$ cat src/rtl/mccoy_host.sv
// Drives a McCoy core through io_in: it resets the core, clocks it, and answers each PC with a word fetched from a 32x6 program memory.
// The fetch takes one clk (the new word appears in the first RUN_LO cycle); there is no backpressure, and start and load_en are ignored while the block is busy.
module mccoy_host #(
  parameter int HALF_PERIOD = 2,
  parameter int MAX_CYCLES  = 200
) (
  input  logic       clk,
  input  logic       reset,
  input  logic       load_en,
  input  logic [4:0] load_addr,
  input  logic [5:0] load_data,
  input  logic       start,
  input  logic [7:0] core_out,
  output logic [7:0] core_io,
  output logic [7:0] pc_val,
  output logic [7:0] x8_val,
  output logic [7:0] cycle_count,
  output logic       busy,
  output logic       done,
  output logic       timeout
);

  typedef enum logic [2:0] {IDLE, CRST, RUN_HI, RUN_LO, HALT} state_t;

  localparam logic [3:0] HP_LAST = 4'(HALF_PERIOD - 1);
  localparam logic [7:0] MAX_C   = 8'(MAX_CYCLES);

  state_t     state;
  logic [3:0] hp_cnt;
  logic       crst_ph;
  logic       first;
  logic       core_clk_q;
  logic       core_rst_q;
  logic [5:0] instr_q;
  logic [7:0] prev_pc;
  logic [5:0] mem [0:31];

  logic       wr_en;
  logic       hp_last;
  logic [5:0] mem0_now;
  logic [7:0] cnt_inc;

  assign wr_en    = load_en && (state == IDLE || state == HALT);
  assign hp_last  = (hp_cnt == HP_LAST);
  // A write to word 0 in the start cycle must be seen by the run it starts.
  assign mem0_now = (wr_en && load_addr == 5'd0) ? load_data : mem[0];
  assign cnt_inc  = (cycle_count == 8'hFF) ? 8'hFF : cycle_count + 8'd1;

  assign core_io = {core_clk_q, core_rst_q, instr_q};

  always_ff @(posedge clk) begin
    if (wr_en) mem[load_addr] <= load_data;
  end

  always_ff @(posedge clk or negedge reset) begin
    if (!reset) begin
      state       <= IDLE;
      hp_cnt      <= 4'd0;
      crst_ph     <= 1'b0;
      first       <= 1'b0;
      core_clk_q  <= 1'b0;
      core_rst_q  <= 1'b1;
      instr_q     <= 6'd0;
      prev_pc     <= 8'd0;
      pc_val      <= 8'd0;
      x8_val      <= 8'd0;
      cycle_count <= 8'd0;
      busy        <= 1'b0;
      done        <= 1'b0;
      timeout     <= 1'b0;
    end else begin
      case (state)
        IDLE, HALT: begin
          if (start) begin
            state       <= CRST;
            hp_cnt      <= 4'd0;
            crst_ph     <= 1'b0;
            core_clk_q  <= 1'b1;
            core_rst_q  <= 1'b1;
            instr_q     <= mem0_now;
            cycle_count <= 8'd0;
            busy        <= 1'b1;
            done        <= 1'b0;
            timeout     <= 1'b0;
          end
        end
        CRST: begin
          if (hp_last) begin
            hp_cnt <= 4'd0;
            if (!crst_ph) begin
              crst_ph    <= 1'b1;
              core_clk_q <= 1'b0;
            end else begin
              state      <= RUN_HI;
              core_clk_q <= 1'b1;
              core_rst_q <= 1'b0;
              first      <= 1'b1;
            end
          end else begin
            hp_cnt <= hp_cnt + 4'd1;
          end
        end
        RUN_HI: begin
          if (hp_last) begin
            hp_cnt     <= 4'd0;
            state      <= RUN_LO;
            core_clk_q <= 1'b0;
            prev_pc    <= pc_val;
            pc_val     <= core_out;
            instr_q    <= mem[core_out[4:0]];
          end else begin
            hp_cnt <= hp_cnt + 4'd1;
          end
        end
        RUN_LO: begin
          if (hp_last) begin
            hp_cnt      <= 4'd0;
            x8_val      <= core_out;
            cycle_count <= cnt_inc;
            first       <= 1'b0;
            // prev_pc is stale on the first cycle after core reset.
            if (!first && pc_val == prev_pc) begin
              state   <= HALT;
              busy    <= 1'b0;
              done    <= 1'b1;
              timeout <= 1'b0;
            end else if (cnt_inc == MAX_C) begin
              state   <= HALT;
              busy    <= 1'b0;
              done    <= 1'b1;
              timeout <= 1'b1;
            end else begin
              state      <= RUN_HI;
              core_clk_q <= 1'b1;
            end
          end else begin
            hp_cnt <= hp_cnt + 4'd1;
          end
        end
        default: state <= IDLE;
      endcase
    end
  end

endmodule

$ cat config.mk
export PLATFORM = ihp-sg13g2
export DESIGN_NAME = mccoy_host
export DESIGN_NICKNAME = d
export VERILOG_FILES = /design/src/rtl/mccoy_host.sv
export SDC_FILE = /design/constraint.sdc
export NUM_CORES = 1
export LEC_CHECK = 0
export BUFFER_PORTS_ARGS = -buffer_cell sg13g2_buf_2
export CAP_MARGIN = 20
export CORE_AREA = 20 20 313 316
export DETAILED_ROUTE_END_ITERATION = 8
export DIE_AREA = 0 0 333 336
export GPL_TIMING_DRIVEN = 0
export PLACE_DENSITY_LB_ADDON = 0.3
export SETUP_SLACK_MARGIN = 0.15
export SLEW_MARGIN = 20
export SYNTH_ARGS = -nofsm -noshare
export SYNTH_HDL_FRONTEND = slang
export SYNTH_SLANG_ARGS = --single-unit
$ cat constraint.sdc
create_clock -name clk -period 1.8 [get_ports clk]
set_input_delay 0.09 -clock clk [delete_from_list [all_inputs] [get_ports clk]]
set_output_delay 0.09 -clock clk [all_outputs]
set_load 0.1 [all_outputs]
After elaboration in Yosys (flattened, before gate mapping)
Memory sizes are Yosys's and may differ from the RTL's.
Index checks and enable logic that the tools add are counted.
{"block": "word_totals", "reg_bits": 52, "mem_bits_rw": 192, "wordCells": 108, "out_inout_bits": 35, "inputBits": 23, "mem_count": 1}
{"block": "op_classes", "n_eq_ne": 16, "n_mux": 49, "addsub": 2, "n_reduce_logical": 26}
{"name": "mem", "words": 32, "width": 6, "rd": 2, "rd_clocked_by_memory_dff": 0, "wr": 1, "line": "36", "rtl": "logic [5:0] mem [0:31];"}
{"cell": "$mux 8", "n": 3}
{"cell": "$mux 1", "n": 23}
{"cell": "$mux 3", "n": 7}
{"cell": "$mux 6", "n": 3}
{"cell": "$eq 8x8->1 const B", "n": 2}
{"cell": "$pmux 8 s2", "n": 1}
{"cell": "$ne 2x2->1 const B", "n": 7}
{"cell": "$pmux 1 s2", "n": 6}
{"cell": "$pmux 3 s4", "n": 1}
{"cell": "$pmux 6 s2", "n": 1}
{"cell": "$reduce_and 4->1", "n": 3}
{"cell": "$reduce_bool 2->1", "n": 5}
{"cell": "$reduce_and 3->1", "n": 3}
{"cell": "$add 8x1->8 const B", "n": 1}
{"cell": "$eq 8x8->1", "n": 1}
{"cell": "$mux 4", "n": 2}
{"cell": "$pmux 4 s2", "n": 1}
{"cell": "$reduce_and 7->1", "n": 1}
{"cell": "$eq 3x2->1 const B", "n": 2}
{"cell": "$reduce_and 2->1", "n": 3}
{"cell": "$logic_not 5->1", "n": 1}
{"cell": "$reduce_and 5->1", "n": 1}
{"cell": "$add 4x1->4 const B", "n": 1}
{"cell": "$eq 4x1->1 const B", "n": 1}
{"cell": "11 further kinds", "n": 13}

Logic depth before layout (Yosys ltp)
Gate-level depths: netlist (run 1).
{"block": "depth", "word_depth": 7, "depth_mapped": 8, "depth_no_buf": 5}

Worst setup path before layout (run 1)
No wires, ideal clock.
{"block": "synth_timing", "path_kind": "register to register", "startpoint": "register cycle_count[1]", "endpoint": "register cycle_count[7]", "n_path_buf": 1, "synth_period_minus_slack_ns": 1.406, "t_arrival_ns": 1.281, "stages_incl_launch_ff": 7, "t_required_ns": 1.675, "slack_ns": 0.394, "path_cell_list": "dfrbpq_1 > nand3_1 > nor4_2 > and2_1 > buf_2 > nand4_1 > a21oi_1"}
{"block": "synth_between", "elab_chain_len": 4, "word_cells_on_any_way": 5, "cone_classes": "1 x add/sub; 1 x eq/ne; 3 x mux"}
{"item": "from (decl)", "line": "17", "rtl": "output logic [7:0] cycle_count,"}
{"item": "from (signal assigned)", "line": "119", "rtl": "cycle_count <= cnt_inc;"}
{"item": "$add 8x1->8 or $eq 8x8->1 (tied branches)", "line": "47", "rtl": "assign cnt_inc = (cycle_count == 8'hFF) ? 8'hFF : cycle_count + 8'd1;"}
{"item": "$mux 8 (*)", "line": "47"}
{"item": "$mux 8 (*)", "line": "116", "rtl": "if (hp_last) begin"}
{"item": "$pmux 8 s2 (*)", "line": "72", "rtl": "case (state)"}
Mark *: on every way between the ends. The rest lies on a longest branch, timed or not. The select of a mux whose other input is x is not followed.
A chain may end at the register's enable or synchronous reset.

Final worst setup path (run 1)
{"block": "layout_timing", "startpoint": "register state[1]", "endpoint": "memory mem[29][1]"}
{"block": "layout_between", "elab_chain_len": 5, "word_cells_on_any_way": 6, "cone_classes": "1 x eq/ne; 2 x mux; 3 x reduce/logical"}
{"item": "from (decl)", "line": "28", "rtl": "state_t state;"}
{"item": "from (signal assigned)", "line": "57", "rtl": "state <= IDLE;"}
{"item": "from (signal assigned)", "line": "75", "rtl": "state <= CRST;"}
{"item": "from (signal assigned)", "line": "94", "rtl": "state <= RUN_HI;"}
{"item": "$eq 3x3->1 or $logic_not 3->1 (tied branches)", "line": "43", "rtl": "assign wr_en = load_en && (state == IDLE || state == HALT);"}
{"item": "$logic_or 1x1->1 (*)", "line": "43"}
{"item": "$logic_and 1x1->1 (*)", "line": "43"}
{"item": "$mux 1 (*)", "line": "52", "rtl": "if (wr_en) mem[load_addr] <= load_data;"}
{"item": "$mux 1 (implied by the code) (*)", "line": "52"}
{"item": "to (decl)", "line": "36"}
Mark *: on every way between the ends. The rest lies on a longest branch, timed or not.

==> results of run 1 <==
-- sequential cells by signal, summed over array words and instances (netlist names) --
| register | count |
|---|---|
| x8_val | 8 |
| busy | 1 |
| done | 1 |
| pc_val | 8 |
| core_clk_q | 1 |
| crst_ph | 1 |
| mem | 192 |
| instr_q | 6 |
| cycle_count | 8 |
| timeout | 1 |
| hp_cnt | 4 |
| first | 1 |
| core_rst_q | 1 |
| prev_pc | 8 |
| state | 3 |
-- synth_stat cells (5+ instances only) --
master	number
dfrbpq_1	244
mux2_1	225
mux4_1	48
buf_1	40
nand2_1	28
o21ai_1	28
nor2_1	26
buf_2	22
nor2_2	22
a21oi_1	18
nand3_1	17
nor3_1	15
inv_1	12
nand2b_1	12
nor2b_1	12
nand4_1	10
nand2_2	9
buf_4	8
buf_8	8
or2_1	8
xor2_1	7
nor4_1	6
and2_1	5
nand3b_1	5
-- metal layers --
layer / GRT usage [%] / vias up / part of all wire, %
Metal5: 0 / - / 0
Metal4: 0.282 / 0 / 3.4
Metal3: 10.4 / 111 / 49
Metal2: 13.2 / 3550 / 48
Metal1: - / 3892 / -
-- worst max-delay path: stages, from the launching register on --
cell	delay, ns
dfrbpq_1	0.20
buf_16	0.09
buf_2	0.11
nor2_2	0.08
buf_1	0.13
nand3_1	0.12
or2_1	0.12
buf_2	0.13
nor2_2	0.25
mux2_1	0.22
-- power by group --
part | internal [mW] | switching [mW]
clock network | 3.32 | 1.70
logic | 1.32 | 2.15
registers | 8.83 | 0.419
-- cell families (layout without fill, tap and decap cells) --
logic type      after synthesis  in the layout  share of synthesized area, %
mux                         273            273                          27.8
flops                       244            244                          56.2
simple gates                190            190                          8.55
buf+inv                      91            259                          4.26
compound gates               57             57                          2.64
xor+xnor                      8              8                         0.546
other cells                   1            192                        0.0341
-- layout by cell type (no fill, tap or decap), drive strengths merged --
cell         count
a21o             4
a21oi           19
a221oi           4
a22oi            2
and2             5
and3             1
and4             3
buf            243
dfrbpq         244
dlygate4sd3      3
inv             13
mux2           225
mux4            48
nand2           37
nand2b          12
nand3           17
nand3b           5
nand4           10
nor2            48
nor2b           13
nor3            17
nor4             8
o21ai           28
or2              8
or3              4
or4              2
tiehi          192
xnor2            1
xor2             7
-- through the flow --
step	hold WS [ns]	instance area, sq um
final	0.110	25900
after floorplan	0.187	22700
after detailed placement	0.281	23400
after global placement	0.289	23100
after CTS	0.0660	25800
after global routing	0.0898	25900
-- path summary, 6_finish.rpt --
check | end | startpoint | depth (start not counted) | slack, ns
max in group asynchronous | x8_val[7] | reset | 5 | 0.86
max reg2reg | mem[29][1] | state[1] | 9 | 0.22
max | mem[29][1] | state[1] | 9 | 0.22
min reg2reg | done | done | 2 | 0.29
min | cycle_count[4] | start | 2 | 0.11
min in group asynchronous | instr_q[3] | reset | 2 | 0.24
-- layout make-up --
| cell class | instances | share of cell area, % |
|---|---|---|
| Timing Repair Buffer | 126 | 5.11 |
| Multi-Input combinational cell | 528 | 32.5 |
| Sequential cell | 244 | 46.2 |
| Clock buffer | 41 | 7.19 |
| Buffer | 79 | 3.31 |
| Clock inverter | 1 | 0.0421 |
| Tie cell | 192 | 5.39 |
| Inverter | 12 | 0.252 |
-- repair_timing --
item | in CTS | in global routing
endpoints found under the setup margin | 147 | 140
pin swaps | 14 | 4
gates resized for setup | 13 | 12
endpoints found under the hold margin | 5 | 0
setup buffers | 23 | 4
hold buffers | 3 | 0
==> run metrics, run 1 <==
status=finished, final reports clean; Synth Instances=864; # DRC=0; number of H-tree levels=3; CP Launch Type=flip-flop; CTS tree=done; die width=333 microns; Netlist cell types=38; Final Hold Fails=0; Clk Latency, worst-skew pair=0.26 ns; unrepaired setup endpoints after global routing=false; IO Port Bufs=43; total leakage power=3880 nW; fmax=633 MHz; fin crit share=87.8%; wire length on Metal2=~24000 microns; syn avg cell area=24.6 sq um; Via density=6.18; Core Box Area=roughly 85000 sq um; worst hold path type=input pin to flip-flop; clk_skew=between 0.007 and 0.008 ns; largest net degree at the start of global routing=9; main area contributors after synthesis=dfrbpq_1 (56%), mux2_1 (19%), mux4_1 (8.6%); maxcap violations=0; drt wl/cell=between 40 and 50 microns; initial DRC count=approximately 300; leading area contributor after synthesis=dfrbpq_1; Starting Density=25.0%; register area share after synthesis=56.2%; vias in the first global route=~8200; peak supply drop=9.33 mV; layout filler cell count=5449; Tapcells=0; Critical Path Fanout Max=8; max-fanout violation count=0; DIE AREA=112000 sq um; YS warnings=1; critical path data required time=just under 2 ns; Num Clock Sinks=between 200 and 250; Overall Power=17.7 mW; wire length on Metal3=~25000 microns; Slew headroom=83.5%; Reg clk slew, reported paths=roughly 0.02 ns; gr usage total=5.89%; pre-CTS setup slack=-0.834 ns; area of the mapped netlist=21300 sq um; setup violators final=0; CP Capture Type=flip-flop; CTS buffer count=40; DIE HEIGHT=336 microns; share of post-route cells with drive strength above 1=16.2%; utilization after layout=30.4%; GRT overflow=0; area grow syn2layout=21.6%; hpwl dp=38500 microns; sequential cell area=12000 sq um; global-route wire length before repair=70900 microns; Power Dens Cells=slightly below 700 nW/um^2; Core Rows=77; Placer Congestion=roughly 0.49; Final nets=between 1000 and 1500; root buffer cell=buf_16; crit path DAT=1.72 ns; Post-Layout Cell Count=around 1200; Top FF cell, synth=dfrbpq_1; vias=about 7600; DRT Pass-1 Iters=4; top cell type's share of synthesized area=56.2%; WL Metal4=1730 microns; buffer depth of the longest clock path=3; Final TNS setup=0 ns; io pins=slightly below 60; # placed instances=1151; area of the multi-input gates=8410 sq um; final WL=between 50000 and 60000 microns; final worst setup slack=approximately 0.22 ns; Crit Path Category=flip-flop to flip-flop; initial antenna violation count=0; Slew Limit Fails=0; n_diodes=0; FF+latch count, synth=244; Final min period=1.58 ns; worst-margin pin slew=0.413 ns; Post-DRT Antenna Nets=0
Power figures use the tool's default switching activity.
==> run 2: changes to the inputs <==
--- a/config.mk
+++ b/config.mk
@@ -7,13 +7,13 @@
 export LEC_CHECK = 0
 export BUFFER_PORTS_ARGS = -buffer_cell sg13g2_buf_2
 export CAP_MARGIN = 20
-export CORE_AREA = 20 20 313 316
+export CORE_AREA = 18 18 311 314
 export DETAILED_ROUTE_END_ITERATION = 8
-export DIE_AREA = 0 0 333 336
+export DIE_AREA = 0 0 329 332
 export GPL_TIMING_DRIVEN = 0
 export PLACE_DENSITY_LB_ADDON = 0.3
 export SETUP_SLACK_MARGIN = 0.15
-export SLEW_MARGIN = 20
+export SLEW_MARGIN = 10
 export SYNTH_ARGS = -nofsm -noshare
 export SYNTH_HDL_FRONTEND = slang
 export SYNTH_SLANG_ARGS = --single-unit
==> run 2 against run 1 <==
Effect of this change: critical path depth up 1; final cell count down 0.57%; non-clock buffer count down 7; clock skew up 0.0013 ns; sequential cell count unchanged; clock power about the same; cell area down 0.22%; critical path type unchanged; largest cell class unchanged; highest routed layer is now Metal5.
==> run metrics, run 2 (synthesis gave the netlist of run 1 again) <==
pre-CTS setup slack=-0.784 ns; worst hold path type=input pin to asynchronous set/reset pin; Final Hold Fails=0; drt wl/cell=41.2 microns; Worst R2R Start=state[1]; Final nets=1239; CTS tree=done; maxcap violations=0; layout filler cell count=5532; CTS buffer count=40; Slew headroom=a little over four fifths; clk_skew=0.00871 ns; unrepaired setup endpoints after global routing=false; GRT overflow=0; io pins=slightly below 60; n_diodes=0; Top Family by Delay on Critical Path=simple AND/OR/NAND/NOR gates; # DRC=0; global-route wire length before repair=70500 microns; status=finished, final reports clean; leading cell type in the layout, fill and taps excluded=dfrbpq_1; Reg clk slew, reported paths=0.02 ns; Largest register FFs=192; DIE HEIGHT=332 microns; Overall Power=about 18 mW; vias=around 7600; Post-DRT Antenna Nets=0; fin crit share=between 80 and 90%; hpwl dp=38500 microns; final WL=50100 microns; wire length on Metal2=24900 microns; Slowest-stage cell, CP=or4_1; fmax=643 MHz; gr usage total=5.95%; max-fanout violation count=0; CP max stage delay=0.21 ns; Core Rows=78; Crit path buffers/inverters=5; Final TNS setup=0 ns; initial DRC count=433; Post-Layout Cell Count=1216; area grow syn2layout=21.3%; Starting Density=around a quarter; DRT Pass-1 Iters=4; setup violators final=0; crit path launch=state[1]; final worst setup slack=around 0.25 ns; CP Launch Type=flip-flop; Num Clock Sinks=between 200 and 250; # placed instances=1150; Clk Latency, worst-skew pair=0.26 ns; DIE AREA=109000 sq um; WL Metal4=1270 microns; peak supply drop=8.56 mV; Power Dens Cells=a little under 700 nW/um^2; initial antenna violation count=0; crit path DAT=~1.7 ns; share of post-route cells with drive strength above 1=16.0%; die width=approximately 330 microns; number of H-tree levels=3; Slew Limit Fails=0; Core Box Area=86200 sq um; Crit Path Category=flip-flop to flip-flop; worst-margin pin slew=0.381 ns; buffer depth of the longest clock path=3; Critical Path Fanout Max=8; largest net degree at the start of global routing=9; Placer Congestion=between 0.4 and 0.5; commonest cells after routing, fill and taps aside=dfrbpq_1 (244), mux2_1 (225), tiehi (192), buf_1 (79), buf_2 (76); CP Capture Type=flip-flop; crit-path cells=buf_16 > buf_2 > or2_1 > buf_4 > or4_1 > buf_8 > buf_4 > o21ai_1 > a21oi_1 > or4_1; vias in the first global route=8107; critical path data required time=1.94 ns; Via density=approximately 6.3; final hold slack=0.0569 ns; root buffer cell=buf_16; total leakage power=a little under 4000 nW; Tapcells=0; Final min period=1.55 ns; wire length on Metal3=23900 microns; Biggest register=mem; IO Port Bufs=43
## run 2: cell types whose count changed in the layout (fill, tap and decap cells not counted)
| cell | before | now |
|---|---|---|
| buf_1 | 83 | 79 |
| buf_2 | 79 | 76 |
## run 2: report_power, final
| group | switching (mW) | internal (mW) |
|---|---|---|
| Combinational | 2.12 | 1.32 |
| Clock | 1.71 | 3.32 |
| Sequential | 0.442 | 8.83 |
| Total | 4.27 | 13.5 |
## run 2: worst reg2reg max path, stage by stage (launching register included)
cell and delay, ns:
dfrbpq_1 0.20, buf_16 0.08, buf_2 0.11, or2_1 0.12, buf_4 0.09, or4_1 0.18, buf_8 0.09, buf_4 0.11
o21ai_1 0.13, a21oi_1 0.11, or4_1 0.21
## run 2: cell type report
cell class,instances,area (sq um),share of cell area (%)
inverter,12,65.3,0.253
buffer,79,862,3.34
timing repair buffer,119,1260,4.89
multi-input combinational,528,8410,32.6
sequential,244,12000,46.3
tie,192,1390,5.40
clock buffer,41,1860,7.20
clock inverter,1,10.9,0.0422
## run 2: metal layers
metal | part of all wire [%] | up-vias | global-route usage, %
Metal2 | 50 | 3593 | 13.5
Metal1 | - | 3882 | -
Metal4 | 2.5 | 2 | 0.196
Metal3 | 48 | 137 | 10.3
Metal5 | 0.028 | - | 0
## run 2: what timing repair did
item / CTS / global route
resized for setup: 14 / 13
endpoints found under the hold margin: 5 / 0
pin swaps: 14 / 5
endpoints found under the setup margin: 146 / 56
hold buffers: 3 / 0
setup buffers: 18 / 3
## run 2: metrics by stage
stage,cell area (sq um),utilization [%]
global placement,23100,26.7
global route,25800,30.0
floorplan,22700,-
detailed placement,23400,27.2
CTS,25700,29.8
finish,25800,30.0
## run 2: path summary, 6_finish.rpt
path	endpoint	slack (ns)	cells after the start
setup / recovery	instr_q[3]	0.25	10
setup reg to reg	instr_q[3]	0.25	10
min in group clk	cycle_count[4]	0.09	2
hold / removal	instr_q[3]	0.06	1
hold reg to reg	first	0.29	2
max in group asynchronous	busy	0.85	4
